$ cat src/rtl/cg_pkg.sv
// Shared definitions for the clock-gating enable path: FSM state encoding
// and the default idle run length used by the enable controller.
package cg_pkg;

  typedef enum logic [1:0] {
    ACTIVE = 2'd0,
    DRAIN  = 2'd1,
    SLEEP  = 2'd2
  } cg_state_e;

  localparam int CG_IDLE_CYCLES_DEF = 4;
  localparam int CG_CNT_W_DEF       = 8;

  // The gated clock runs in every state except SLEEP.
  function automatic logic cg_clock_on(input cg_state_e s);
    return (s != SLEEP);
  endfunction

endpackage

$ cat src/rtl/cg_change_det.sv
// Activity detector: registers the watched bus and flags any difference
// between the current value and the value captured on the previous edge.
module cg_change_det #(
  parameter int WIDTH = 2
) (
  input  logic             clk,
  input  logic             rst_n,
  input  logic [WIDTH-1:0] i_d,
  output logic             o_chg
);

  logic [WIDTH-1:0] r_d_prev;

  always_ff @(posedge clk or negedge rst_n) begin
    if (!rst_n) begin
      r_d_prev <= '0;
    end else begin
      r_d_prev <= i_d;
    end
  end

  assign o_chg = (i_d != r_d_prev);

endmodule

$ cat src/rtl/cg_enable_ctrl.sv
// Activity-based enable for an integrated clock-gating cell: keeps the gated
// clock running while data moves, drains one cycle, then gates off when idle.
module cg_enable_ctrl
  import cg_pkg::*;
#(
  parameter int WIDTH       = 2,
  parameter int IDLE_CYCLES = CG_IDLE_CYCLES_DEF,
  parameter int CNT_W       = CG_CNT_W_DEF
) (
  input  logic             clk,
  input  logic             rst_n,
  input  logic [WIDTH-1:0] d,
  input  logic             force_on,
  input  logic             sleep_req,
  output logic             gate_en,
  output logic             awake,
  output logic             wake_pulse,
  output logic [CNT_W-1:0] idle_cnt
);

  localparam logic [CNT_W-1:0] LP_CNT_LAST = CNT_W'(IDLE_CYCLES - 1);
  localparam logic [CNT_W-1:0] LP_CNT_ONE  = CNT_W'(1);

  cg_state_e        r_state;
  cg_state_e        w_state_next;
  logic [CNT_W-1:0] r_idle_cnt;
  logic [CNT_W-1:0] w_idle_cnt_next;
  logic             r_gate_en;
  logic             r_awake;
  logic             r_wake_pulse;
  logic             w_wake_next;
  logic             w_chg;
  logic             w_activity;

  cg_change_det #(
    .WIDTH (WIDTH)
  ) u_change_det (
    .clk   (clk),
    .rst_n (rst_n),
    .i_d   (d),
    .o_chg (w_chg)
  );

  // force_on outranks everything and behaves exactly like a data change.
  assign w_activity = force_on | w_chg;

  always_comb begin
    w_state_next    = r_state;
    w_idle_cnt_next = r_idle_cnt;
    unique case (r_state)
      ACTIVE: begin
        if (w_activity) begin
          w_idle_cnt_next = '0;
        end else if (sleep_req) begin
          w_state_next = DRAIN;
        end else if (r_idle_cnt == LP_CNT_LAST) begin
          w_state_next = DRAIN;
        end else begin
          w_idle_cnt_next = r_idle_cnt + LP_CNT_ONE;
        end
      end
      DRAIN: begin
        if (w_activity) begin
          w_state_next    = ACTIVE;
          w_idle_cnt_next = '0;
        end else begin
          w_state_next = SLEEP;
        end
      end
      SLEEP: begin
        if (w_activity) begin
          w_state_next    = ACTIVE;
          w_idle_cnt_next = '0;
        end
      end
      default: begin
        w_state_next    = ACTIVE;
        w_idle_cnt_next = '0;
      end
    endcase
  end

  // Only a wake from SLEEP pulses; a DRAIN abort never stopped the clock.
  assign w_wake_next = (r_state == SLEEP) && (w_state_next == ACTIVE);

  always_ff @(posedge clk or negedge rst_n) begin
    if (!rst_n) begin
      r_state      <= ACTIVE;
      r_idle_cnt   <= '0;
      r_gate_en    <= 1'b1;
      r_awake      <= 1'b1;
      r_wake_pulse <= 1'b0;
    end else begin
      r_state      <= w_state_next;
      r_idle_cnt   <= w_idle_cnt_next;
      r_gate_en    <= cg_clock_on(w_state_next);
      r_awake      <= cg_clock_on(w_state_next);
      r_wake_pulse <= w_wake_next;
    end
  end

  assign gate_en    = r_gate_en;
  assign awake      = r_awake;
  assign wake_pulse = r_wake_pulse;
  assign idle_cnt   = r_idle_cnt;

endmodule
$ cat config.mk
export PLATFORM = asap7
export DESIGN_NAME = cg_enable_ctrl
export DESIGN_NICKNAME = d
export VERILOG_FILES = /design/src/rtl/cg_pkg.sv /design/src/rtl/cg_change_det.sv /design/src/rtl/cg_enable_ctrl.sv
export SDC_FILE = /design/constraint.sdc
export NUM_CORES = 1
export LEC_CHECK = 0
export ABC_AREA = 1
export BUFFER_PORTS_ARGS = -buffer_cell BUFx2_ASAP7_75t_R
export CELL_PAD_IN_SITES_DETAIL_PLACEMENT = 0
export CELL_PAD_IN_SITES_GLOBAL_PLACEMENT = 1
export CORE_AREA = 0.5 0.5 6.5 6.7
export CORNER = TC
export DETAILED_ROUTE_END_ITERATION = 7
export DIE_AREA = 0 0 7 7.2
export PLACE_DENSITY = 0.72
export SETUP_SLACK_MARGIN = 20.0
export SYNTH_ARGS = -nofsm -noshare
export SYNTH_HDL_FRONTEND = slang
export SYNTH_SLANG_ARGS = --single-unit
$ cat constraint.sdc
# times in ps, capacitances in fF
create_clock -name clk -period 240 [get_ports clk]
set_clock_uncertainty 15 [all_clocks]
set_input_delay 12 -clock clk [delete_from_list [all_inputs] [get_ports clk]]
set_output_delay 12 -clock clk [all_outputs]
set_load 1 [all_outputs]
==> results of run 1 <==
[logic make-up after synthesis]
kind of cell / share of synthesized area
and+or+nand+nor: 0.383
buffers and inverters: 0.0653
DFF: 0.384
AOI/OAI and AO/OA: 0.0843
xor gates and xnor gates: 0.0811
other: 0.00316
[routing by layer]
metal  GRT usage  routed length, µm
M5        0.0190                  7
M6             0                  0
M4        0.0224                 12
M7             0                  0
M2         0.133                 93
M3         0.141                114
[placed cells by master, fill, tap and decap left out, types with 2 or more instances in the layout]
cell type | netlist | final
INVx2 | 2 | 2
NAND3x1 | 5 | 5
AOI21x1 | 5 | 5
BUFx2 | 2 | 32
NOR2x1 | 11 | 10
XNOR2x2 | 3 | 3
NAND2x2 | 2 | 2
DFFASRHQNx1 | 14 | 14
BUFx3 | 0 | 11
XOR2x2 | 4 | 4
OAI21x1 | 4 | 4
BUFx6f | 0 | 6
NOR2x2 | 1 | 2
NAND2x1 | 27 | 27
TIEHIx1 | 1 | 14
INVx1 | 13 | 13
[flip-flops by register name, indices dropped and copies added (netlist names)]
register / flops
awake: 1
wake_pulse: 1
r_state: 2
u_change_det.r_d_prev: 2
idle_cnt: 8
[final timing paths]
path / endpoint / slack, ps / cells past startpoint
setup / recovery: idle_cnt[2]$_DFFE_PN0P_ / -4 / 8
hold / removal: r_state[0]$_DFF_PN0_ / 7 / 5
setup reg to reg: idle_cnt[2]$_DFFE_PN0P_ / -4 / 8
hold reg to reg: r_state[1]$_DFF_PN0_ / 75 / 3
max in group asynchronous: awake$_DFF_PN1_ / 149 / 5
min in group asynchronous: idle_cnt[4]$_DFFE_PN0P_ / 16 / 5
[power groups by stage]
stage | clock network [mW] | logic, mW | registers (mW)
floorplan | 0 | 0.0144 | 0.0461
global placement | 0 | 0.0225 | 0.0460
detailed placement | 0 | 0.0227 | 0.0460
CTS | 0.0512 | 0.0262 | 0.0446
global route | 0.0534 | 0.0276 | 0.0446
finish | 0.0498 | 0.0261 | 0.0446
[stage by stage]
stage                     setup slack (ps)  total power, mW
after global placement              -0.191           0.0684
final                                -3.87            0.121
after floorplan                      -18.4           0.0605
after CTS                            -3.73            0.122
after global routing                 -13.0            0.126
after detailed placement             -2.84           0.0686
[worst min-delay path, stage by stage]
cell	delay (ps)
BUFx2	15
BUFx2	18
BUFx2	18
AOI21x1	10
NOR2x1	10
[final cells by class]
| type | count | area, µm² | share of cell area |
|---|---|---|---|
| Clock buffer | 4 | 0.394 | 0.0197 |
| Tap cell | 44 | 1.28 | 0.0643 |
| Sequential cell | 14 | 5.31 | 0.266 |
| Timing Repair Buffer | 46 | 3.95 | 0.198 |
| Multi-Input combinational cell | 68 | 7.64 | 0.383 |
| Tie cell | 14 | 0.612 | 0.0307 |
| Inverter | 16 | 0.758 | 0.0380 |
[repair_timing]
item | CTS | global route
pin swaps | 1 | 0
endpoints found under the setup margin | 8 | 9
resized for setup | 0 | 1
hold buffers | 13 | 0
endpoints found under the hold margin | 19 | 0
cloned | 0 | 0
setup buffers | 0 | 1
==> metrics.txt, run 1 <==
status finished with violations; failing checks setup timing; largest net degree at the start of global routing 15; synth unique cells 21; top-count cell post-synth NAND2x1; Max VDD drop 2.15 mV; Post-synth top cells NAND2x1, DFFASRHQNx1, INVx1, NOR2x1; Final Hold Viols 0; Psw about 39 µW; fin crit share 1.02; Critical Path Source Type register; GR Overflow Total 0; Ports 17; crit path capture type register; final instance area around 20 µm²; placed cell count 188; synthesized area around 14 µm²; slowest CP cell DFFASRHQNx1; Final setup viols 7; final hold slack a little under 7 ps; min-delay worst type input pin to register; Initial DRT Pass Iterations 2; Final GP Congestion 0.472; pwr dens 6040 nW/µm²; Starting Density 0.392; data arrival time of the worst path 255 ps; Util after Layout 0.565; combinational share of power 0.217; CP delay by family, top flip-flops; CP Cell Sequence NOR2x2 -> NAND3x1 -> BUFx3 -> OAI21x1 -> AOI21x1 -> BUFx6f -> NAND2x1 -> NAND2x1; CP bufs+invs 2; clk buf depth 2; #FFs+latches synth 14; max-slew violations 0; WL per Instance ~1.1 µm; Slew headroom 0.791; Setup TNS Final -14.5 ps; Worst-Margin Slew between 60 and 70 ps; GRT Util Overall 0.0651; first-pass GRT wire length 397 µm; Worst EP required around 250 ps; vias in the first global route 992; Reg2Reg Launch Point idle_cnt[1]$_DFFE_PN0P_; synth top area cells DFFASRHQNx1, NAND2x1, NOR2x1; antenna cells 0; clock buffer count from CTS 3; CP Launch Point idle_cnt[1]$_DFFE_PN0P_; ys flop type DFFASRHQNx1; sequential share of power 0.370; CTS tree built; max-capacitance violation count 0; CP Class register to register; Mean Syn Cell Area approximately 0.14 µm²; DR iter-0 viols 27; Die Y 7.20 µm; placed cell area 18.5 µm²; Clock Power Share 0.413; sw frac 0.326; Site Rows 22; Critical Path Max Stage Delay 73 ps; Routed Antenna Nets 0; leading area contributor after synthesis DFFASRHQNx1; fin nets between 150 and 200; die width 7 µm; clk slew on worst S/H paths between 20 and 30 ps; yosys warns 1; FILL cells around 200; register area share after synthesis 0.384; die area between 50 and 60 µm²; Area Overhead vs Synth 44.2%; fmax slightly above 4 GHz; Root Driver BUFx2; Pleak around 18 nW; layout cell share with drive strength beyond 1 0.420; worst-path fanout max 8; Synth top area share 0.384; CTS HTree Levels 1; Tmin final between 200 and 250 ps; HPWL after DPL between 150 and 200 µm; P_int 81.3 µW; Clk Latency, worst-skew pair 43 ps; final worst slack -3.87 ps; asr flop ratio synth 1.00; Most Frequent Cell on Critical Path NAND2x1; CTS Sinks 14; vias per cell 4.79; number of cells produced by synthesis between 100 and 150; fin cells approximately 210; RSZ-0062 raised after global routing true; HP Start sleep_req; floorplan core area ~35 µm²; via count between 900 and 1000; routed wire length between 200 and 250 µm; number of I/O port buffers 16; post-route DRC violation count 0
Note: power is estimated with default switching activity, not from simulation.
==> inputs of run 2 (changes only) <==
--- a/config.mk
+++ b/config.mk
@@ -9,11 +9,11 @@
 export BUFFER_PORTS_ARGS = -buffer_cell BUFx2_ASAP7_75t_R
 export CELL_PAD_IN_SITES_DETAIL_PLACEMENT = 0
 export CELL_PAD_IN_SITES_GLOBAL_PLACEMENT = 1
-export CORE_AREA = 0.5 0.5 6.5 6.7
+export CORE_AREA = 0.5 0.5 5.1 8.6
 export CORNER = TC
 export DETAILED_ROUTE_END_ITERATION = 7
-export DIE_AREA = 0 0 7 7.2
-export PLACE_DENSITY = 0.72
+export DIE_AREA = 0 0 5.6 9.1
+export PLACE_DENSITY = 0.71
 export SETUP_SLACK_MARGIN = 20.0
 export SYNTH_ARGS = -nofsm -noshare
 export SYNTH_HDL_FRONTEND = slang
==> run 2 against run 1 <==
  * The run still ends with setup timing unresolved
  * Clock-buffer cell count stayed put
  * Largest cell class unchanged
  * Worst hold slack worse by 6.3 ps
  * Final cell count is 7.8% higher
  * Die area is 1.1% higher
  * Sequential power hardly changed
  * Via count is 0.30% lower
  * Power is 1.2% higher
  * Global-route usage is 0.49 points higher
  * Setup slack worse by 2.1 ps
  * Combinational power is 5% higher
==> metrics.txt, run 2 (synthesized netlist as in run 1, its figures left out) <==
commonest cells after routing, fill and taps aside BUFx2, NAND2x1, BUFx3, DFFASRHQNx1, TIEHIx1 (was BUFx2, NAND2x1, DFFASRHQNx1, TIEHIx1, INVx1); Final setup viols 8 (was 7); final instance area 20.8 µm² (was 19.9 µm²); reg2reg end idle_cnt[1]$_DFFE_PN0P_ (was idle_cnt[2]$_DFFE_PN0P_); FILL cells 231 (was 205); number of I/O port buffers 16 (unchanged); RSZ-0062 raised after global routing true (unchanged); pwr dens 5870 nW/µm² (was 6040 nW/µm²); placed cell area 19.1 µm² (was 18.5 µm²); max-capacitance violation count 0 (unchanged); vias in the first global route 1037 (was 992); die area 51.0 µm² (was 50.4 µm²); pre-CTS WS -4.61 ps (was -2.84 ps); CP Class register to register (unchanged); Die Y 9.10 µm (was 7.20 µm); min-delay worst type input pin to async pin (was input pin to register); HPWL after DPL 197 µm (was 176 µm); largest net degree at the start of global routing 15 (unchanged); Most Frequent Cell on Critical Path NAND2x1 (unchanged); fin crit share 1.02 (about the same); Final GP Congestion 0.513 (was 0.472); first-pass GRT wire length 423 µm (was 397 µm); data arrival time of the worst path 258 ps (was 255 ps); CTS HTree Levels 1 (unchanged); die width 5.60 µm (was 7 µm); status finished with violations (unchanged); Max VDD drop 2.73 mV (was 2.15 mV); worst-path fanout max 8 (unchanged); WL per Instance 1.11 µm (was 1.10 µm); CP Launch Point u_change_det.r_d_prev[0]$_DFF_PN0_ (was idle_cnt[1]$_DFFE_PN0P_); Pleak 18.3 nW (was 17.5 nW); clk buf depth 2 (unchanged); Final Hold Viols 0 (unchanged); fin nets 171 (was 169); Area Overhead vs Synth 50.3% (was 44.2%); clock buffer count from CTS 3 (unchanged); GRT Util Overall 0.0699 (was 0.0651); Critical Path Max Stage Delay 67 ps (was 73 ps); multi-input logic area 7.83 µm² (was 7.64 µm²); CTS Sinks 14 (unchanged); Worst EP required 252 ps (was 251 ps); antenna cells 0 (unchanged); CP Cell Sequence OR2x2 -> NAND2x2 -> NOR3x2 -> AOI21x1 -> BUFx6f -> NAND2x1 -> NAND2x1 (was NOR2x2 -> NAND3x1 -> BUFx3 -> OAI21x1 -> AOI21x1 -> BUFx6f -> NAND2x1 -> NAND2x1); DR iter-0 viols 9 (was 27); Util after Layout 0.585 (was 0.565); GR Overflow Total 0 (unchanged); layout cell share with drive strength beyond 1 0.451 (was 0.420); flop2flop setup slack -6 ps (was -4 ps); max reg flops 8 (unchanged); Slew headroom 0.796 (was 0.791); fmax 4.07 GHz (was 4.10 GHz); register area 5.31 µm² (unchanged); max-slew violations 0 (unchanged); slowest CP cell DFFASRHQNx1 (unchanged); crit path capture type register (unchanged); Tmin final 246 ps (was 244 ps); Critical Path Source Type register (unchanged); most common cell after layout, fill and taps aside BUFx2 (unchanged); R2R depth 7 (was 8); Root Driver BUFx2 (unchanged); Setup TNS Final -32.9 ps (was -14.5 ps); Starting Density 0.390 (was 0.392); Ports 17 (unchanged); clk slew on worst S/H paths 26 ps (was 27 ps); post-route DRC violation count 0 (unchanged); total power 122 µW (was 121 µW); final worst slack -5.93 ps (was -3.87 ps); Site Rows 29 (was 22); via count 983 (was 986); CTS tree built (unchanged); routed wire length 247 µm (was 227 µm); Clk Latency, worst-skew pair 43 ps (about the same); failing checks setup timing (unchanged); Worst-Margin Slew 65.2 ps (was 66.7 ps); Reg2Reg Launch Point u_change_det.r_d_prev[0]$_DFF_PN0_ (was idle_cnt[1]$_DFFE_PN0P_); Initial DRT Pass Iterations 2 (unchanged); vias per cell 4.43 (was 4.79); floorplan core area 35.5 µm² (was 35.3 µm²); Routed Antenna Nets 0 (unchanged)
==> run 2: cell type report <==
cell class,instances,area share
clock buffer,4,0.0189
inverter,16,0.0386
multi-input combinational,68,0.377
sequential,14,0.255
tap,58,0.0813
tie,14,0.0295
timing repair buffer,48,0.200
==> run 2: how the worst max path moves through the flow <==
stage	endpoint	slack [ps]	cells past startpoint
after CTS	idle_cnt[3]$_DFFE_PN0P_	-6	7
after floorplan	idle_cnt[6]$_DFFE_PN0P_	-18	6
final	idle_cnt[1]$_DFFE_PN0P_	-6	7
after detailed placement	idle_cnt[5]$_DFFE_PN0P_	-5	7
after global placement	idle_cnt[5]$_DFFE_PN0P_	-2	7
after global routing	idle_cnt[3]$_DFFE_PN0P_	-15	7
==> run 2: layer usage <==
layer / part of all wire / GRT usage / routed length [µm]
M7: 0 / 0 / 0
M2: 0.32 / 0.133 / 79
M6: 0 / 0 / 0
M4: 0.045 / 0.00983 / 11
M5: 0.036 / 0.0301 / 9
M3: 0.60 / 0.161 / 147
==> run 2: timing repair <==
item | CTS | global route
resized for setup | 3 | 5
endpoints found under the setup margin | 8 | 11
pin swaps | 4 | 1
setup buffers | 0 | 2
hold buffers | 11 | 0
endpoints found under the hold margin | 18 | 0
==> run 2: metrics by stage <==
stage / std cells / hold slack (ps)
after CTS: 220 / 1.14
after detailed placement: 205 / 5.13
after floorplan: 114 / -29.7
final: 222 / 0.492
after global routing: 222 / 2.12
after global placement: 205 / 5.08
==> run 2: worst max-delay path, delay by kind of cell (launching register included) <==
family,cells,cell delay (ps)
AND/OR/NAND/NOR,5,101
flip-flops,1,67
buffers and inverters,1,25
AO/OA/AOI/OAI,1,18
==> run 2: where the power goes <==
part | leakage, nW | switching [mW] | internal, mW
clock network | 0.443 | 0.0232 | 0.0267
registers | 2.13 | 0.00111 | 0.0434
logic | 15.7 | 0.0155 | 0.0120
total | 18.3 | 0.0398 | 0.0821
==> inputs of run 3 (changes only) <==
--- a/config.mk
+++ b/config.mk
@@ -13,8 +13,10 @@
 export CORNER = TC
 export DETAILED_ROUTE_END_ITERATION = 7
 export DIE_AREA = 0 0 5.6 9.1
-export PLACE_DENSITY = 0.71
+export PLACE_DENSITY = 0.7
 export SETUP_SLACK_MARGIN = 20.0
 export SYNTH_ARGS = -nofsm -noshare
 export SYNTH_HDL_FRONTEND = slang
+export SYNTH_HIERARCHICAL = 1
+export SYNTH_MINIMUM_KEEP_SIZE = 0
 export SYNTH_SLANG_ARGS = --single-unit
==> run 3 against run 2 <==
  * The flow still finishes with violations (setup timing)
  * Clock-buffer cell count down 1
  * Setup slack worse by 19 ps
  * Synthesized cell count down 0.99%
  * Via count down 3.6%
  * First-iteration DRC count down 89%
  * Wire length down 6.5%
  * Global-route usage down 0.32 points
  * Sequential cell count unchanged
  * Critical path type unchanged
  * Largest cell class unchanged
==> metrics.txt, run 3 <==
Routed Antenna Nets 0 (unchanged); commonest cells after routing, fill and taps aside BUFx2, BUFx3, NAND2x1, DFFASRHQNx1, TIEHIx1 (was BUFx2, NAND2x1, BUFx3, DFFASRHQNx1, TIEHIx1); synthesized area 13.6 µm² (was 13.8 µm²); Site Rows 29 (unchanged); pre-CTS WS -38.7 ps (was -4.61 ps); DR iter-0 viols 1 (was 9); CP Class register to register (unchanged); RSZ-0062 raised after global routing true (unchanged); Starting Density 0.382 (was 0.390); total power 104 µW (was 122 µW); CTS HTree Levels 1 (unchanged); GR Overflow Total 0 (unchanged); fin nets 163 (was 171); worst-path fanout max 8 (unchanged); min-delay worst type input pin to async pin (unchanged); failing checks setup timing (unchanged); top-count cell post-synth NAND2x1 (unchanged); final hold slack 0.651 ps (was 0.492 ps); final worst slack -25.0 ps (was -5.93 ps); most common cell after layout, fill and taps aside BUFx2 (unchanged); reg2reg end idle_cnt[2]$_DFFE_PN0P_ (was idle_cnt[1]$_DFFE_PN0P_); clock buffer count from CTS 3 (unchanged); yosys warns 33 (was 1); fin crit share 1.10 (was 1.02); Final setup viols 8 (unchanged); flop2flop setup slack -25 ps (was -6 ps); synth unique cells 26 (was 21); Util after Layout 0.546 (was 0.585); leading area contributor after synthesis DFFASRHQNx1 (unchanged); fin cells 213 (was 222); Pleak 17.0 nW (was 18.3 nW); ys flop type DFFASRHQNx1 (unchanged); post-route DRC violation count 0 (unchanged); clk slew on worst S/H paths 23 ps (was 26 ps); number of cells produced by synthesis 100 (was 101); fmax 3.77 GHz (was 4.07 GHz); layout cell share with drive strength beyond 1 0.452 (was 0.451); #FFs+latches synth 14 (unchanged); number of I/O port buffers 16 (unchanged); floorplan core area 35.5 µm² (unchanged); WL per Instance 1.08 µm (was 1.11 µm); largest net degree at the start of global routing 15 (unchanged); Tmin final 265 ps (was 246 ps); CTS Sinks 14 (unchanged); vias per cell 4.45 (was 4.43); pwr dens 5380 nW/µm² (was 5870 nW/µm²); max-slew violations 0 (unchanged); R2R depth 10 (was 7); Synth top area share 0.391 (was 0.384); Clk Latency, worst-skew pair 41 ps (was 43 ps); Root Driver BUFx2 (unchanged); HPWL after DPL 186 µm (was 197 µm); Max VDD drop 1.94 mV (was 2.73 mV); routed wire length 231 µm (was 247 µm); Die Y 9.10 µm (unchanged); max reg flops 8 (unchanged); CTS tree built (unchanged); register area share after synthesis 0.391 (was 0.384); Mean Syn Cell Area 0.136 µm² (was 0.137 µm²); clk buf depth 2 (unchanged); asr flop ratio synth 1.00 (unchanged); Worst-Margin Slew 63.5 ps (was 65.2 ps); placed cell area 18.1 µm² (was 19.1 µm²); Ports 17 (unchanged); vias in the first global route 988 (was 1037); synth top area cells DFFASRHQNx1, OAI21x1, NAND2x1 (was DFFASRHQNx1, NAND2x1, NOR2x1); Post-synth top cells NAND2x1, DFFASRHQNx1, INVx1, OAI21x1, NOR2x1 (was NAND2x1, DFFASRHQNx1, INVx1, NOR2x1); antenna cells 0 (unchanged); GRT Util Overall 0.0667 (was 0.0699); die area 51.0 µm² (unchanged); Slew headroom 0.802 (was 0.796); crit path capture type register (unchanged); max-capacitance violation count 0 (unchanged); Area Overhead vs Synth 43.0% (was 50.3%); placed cell count 200 (was 205); Worst EP required 250 ps (was 252 ps); Critical Path Source Type register (unchanged); first-pass GRT wire length 402 µm (was 423 µm); via count 948 (was 983); Final Hold Viols 0 (unchanged); Initial DRT Pass Iterations 2 (unchanged); Setup TNS Final -192 ps (was -32.9 ps); data arrival time of the worst path 275 ps (was 258 ps); die width 5.60 µm (unchanged); Reg2Reg Launch Point u_change_det/r_d_prev[0]$_DFF_PN0_ (was u_change_det.r_d_prev[0]$_DFF_PN0_); status finished with violations (unchanged); final instance area 19.4 µm² (was 20.8 µm²); Final GP Congestion 0.498 (was 0.513)
==> run 3: cell types whose count changed after synthesis, moves of 2 or more <==
cell,previous run,this run
NAND2x1,27,15
AO21x1,0,2
NOR2x1,11,9
OR3x1,0,3
BUFx6f,0,2
NAND3x1,5,2
NAND2x2,2,5
AOI21x1,5,3
OAI21x1,4,12
XNOR2x2,3,0
==> run 3: cells by family (layout without fill, tap and decap cells) <==
logic type,Yosys count,in the layout,share of synthesized area
simple gates,40,40,0.304
buf+inv,22,65,0.105
compound gates,19,19,0.158
flops,14,14,0.391
xor+xnor,3,3,0.0354
other cells,2,14,0.00644
==> run 3: what timing repair did <==
item                                    4_1_cts  5_1_grt
gates resized for setup                       6        2
endpoints found under the setup margin        9       10
setup buffers                                 0        0
cloned                                        1        0
pin swaps                                     1        1
hold buffers                                  9        0
endpoints found under the hold margin        19        0
==> run 3: cell type report <==
cell class	count	area, µm²
tie cells	14	0.612
fillers	216	16.1
multi-input cells	62	6.93
repair buffers	44	3.66
well taps	58	1.69
flip-flops and latches	14	5.31
inverters	18	0.991
clock buffers	3	0.219
==> run 3: how the worst max path moves through the flow <==
stage | start | to | slack [ps] | cells after the start
6_report | u_change_det/r_d_prev[0]$_DFF_PN0_ | idle_cnt[2]$_DFFE_PN0P_ | -25 | 10
5_1_grt | u_change_det/r_d_prev[0]$_DFF_PN0_ | idle_cnt[3]$_DFFE_PN0P_ | -35 | 9
4_1_cts | u_change_det/r_d_prev[0]$_DFF_PN0_ | idle_cnt[3]$_DFFE_PN0P_ | -26 | 9
3_5_place_dp | u_change_det/r_d_prev[0]$_DFF_PN0_ | idle_cnt[1]$_DFFE_PN0P_ | -39 | 9
3_3_place_gp | u_change_det/r_d_prev[0]$_DFF_PN0_ | idle_cnt[1]$_DFFE_PN0P_ | -36 | 9
2_1_floorplan | u_change_det/r_d_prev[1]$_DFF_PN0_ | idle_cnt[3]$_DFFE_PN0P_ | -61 | 10
==> run 3: power by group <==
group	internal, mW	switching [mW]	leakage (nW)	total [mW]
registers	0.0433	0.00145	2.12	0.0448
logic	0.0122	0.0139	14.6	0.0261
clock network	0.0130	0.0206	0.205	0.0336
==> run 3: metal layers <==
metal | global-route usage | vias up | routed length, µm
M1 | - | 399 | -
M2 | 0.127 | 509 | 75
M3 | 0.150 | 29 | 137
M4 | 0.0116 | 11 | 9
M5 | 0.0310 | 0 | 8
M6 | 0 | 0 | 0
M7 | 0 | - | 0
==> run 3: critical path: stages, from the launching register on <==
cell and delay [ps]:
DFFASRHQNx1 61, XOR2x2 40, NAND2x2 12, NOR2x2 12
BUFx3 18, AND2x4 20, INVx3 8, OAI21x1 10
BUFx6f 28, NAND2x1 14, OAI21x1 9
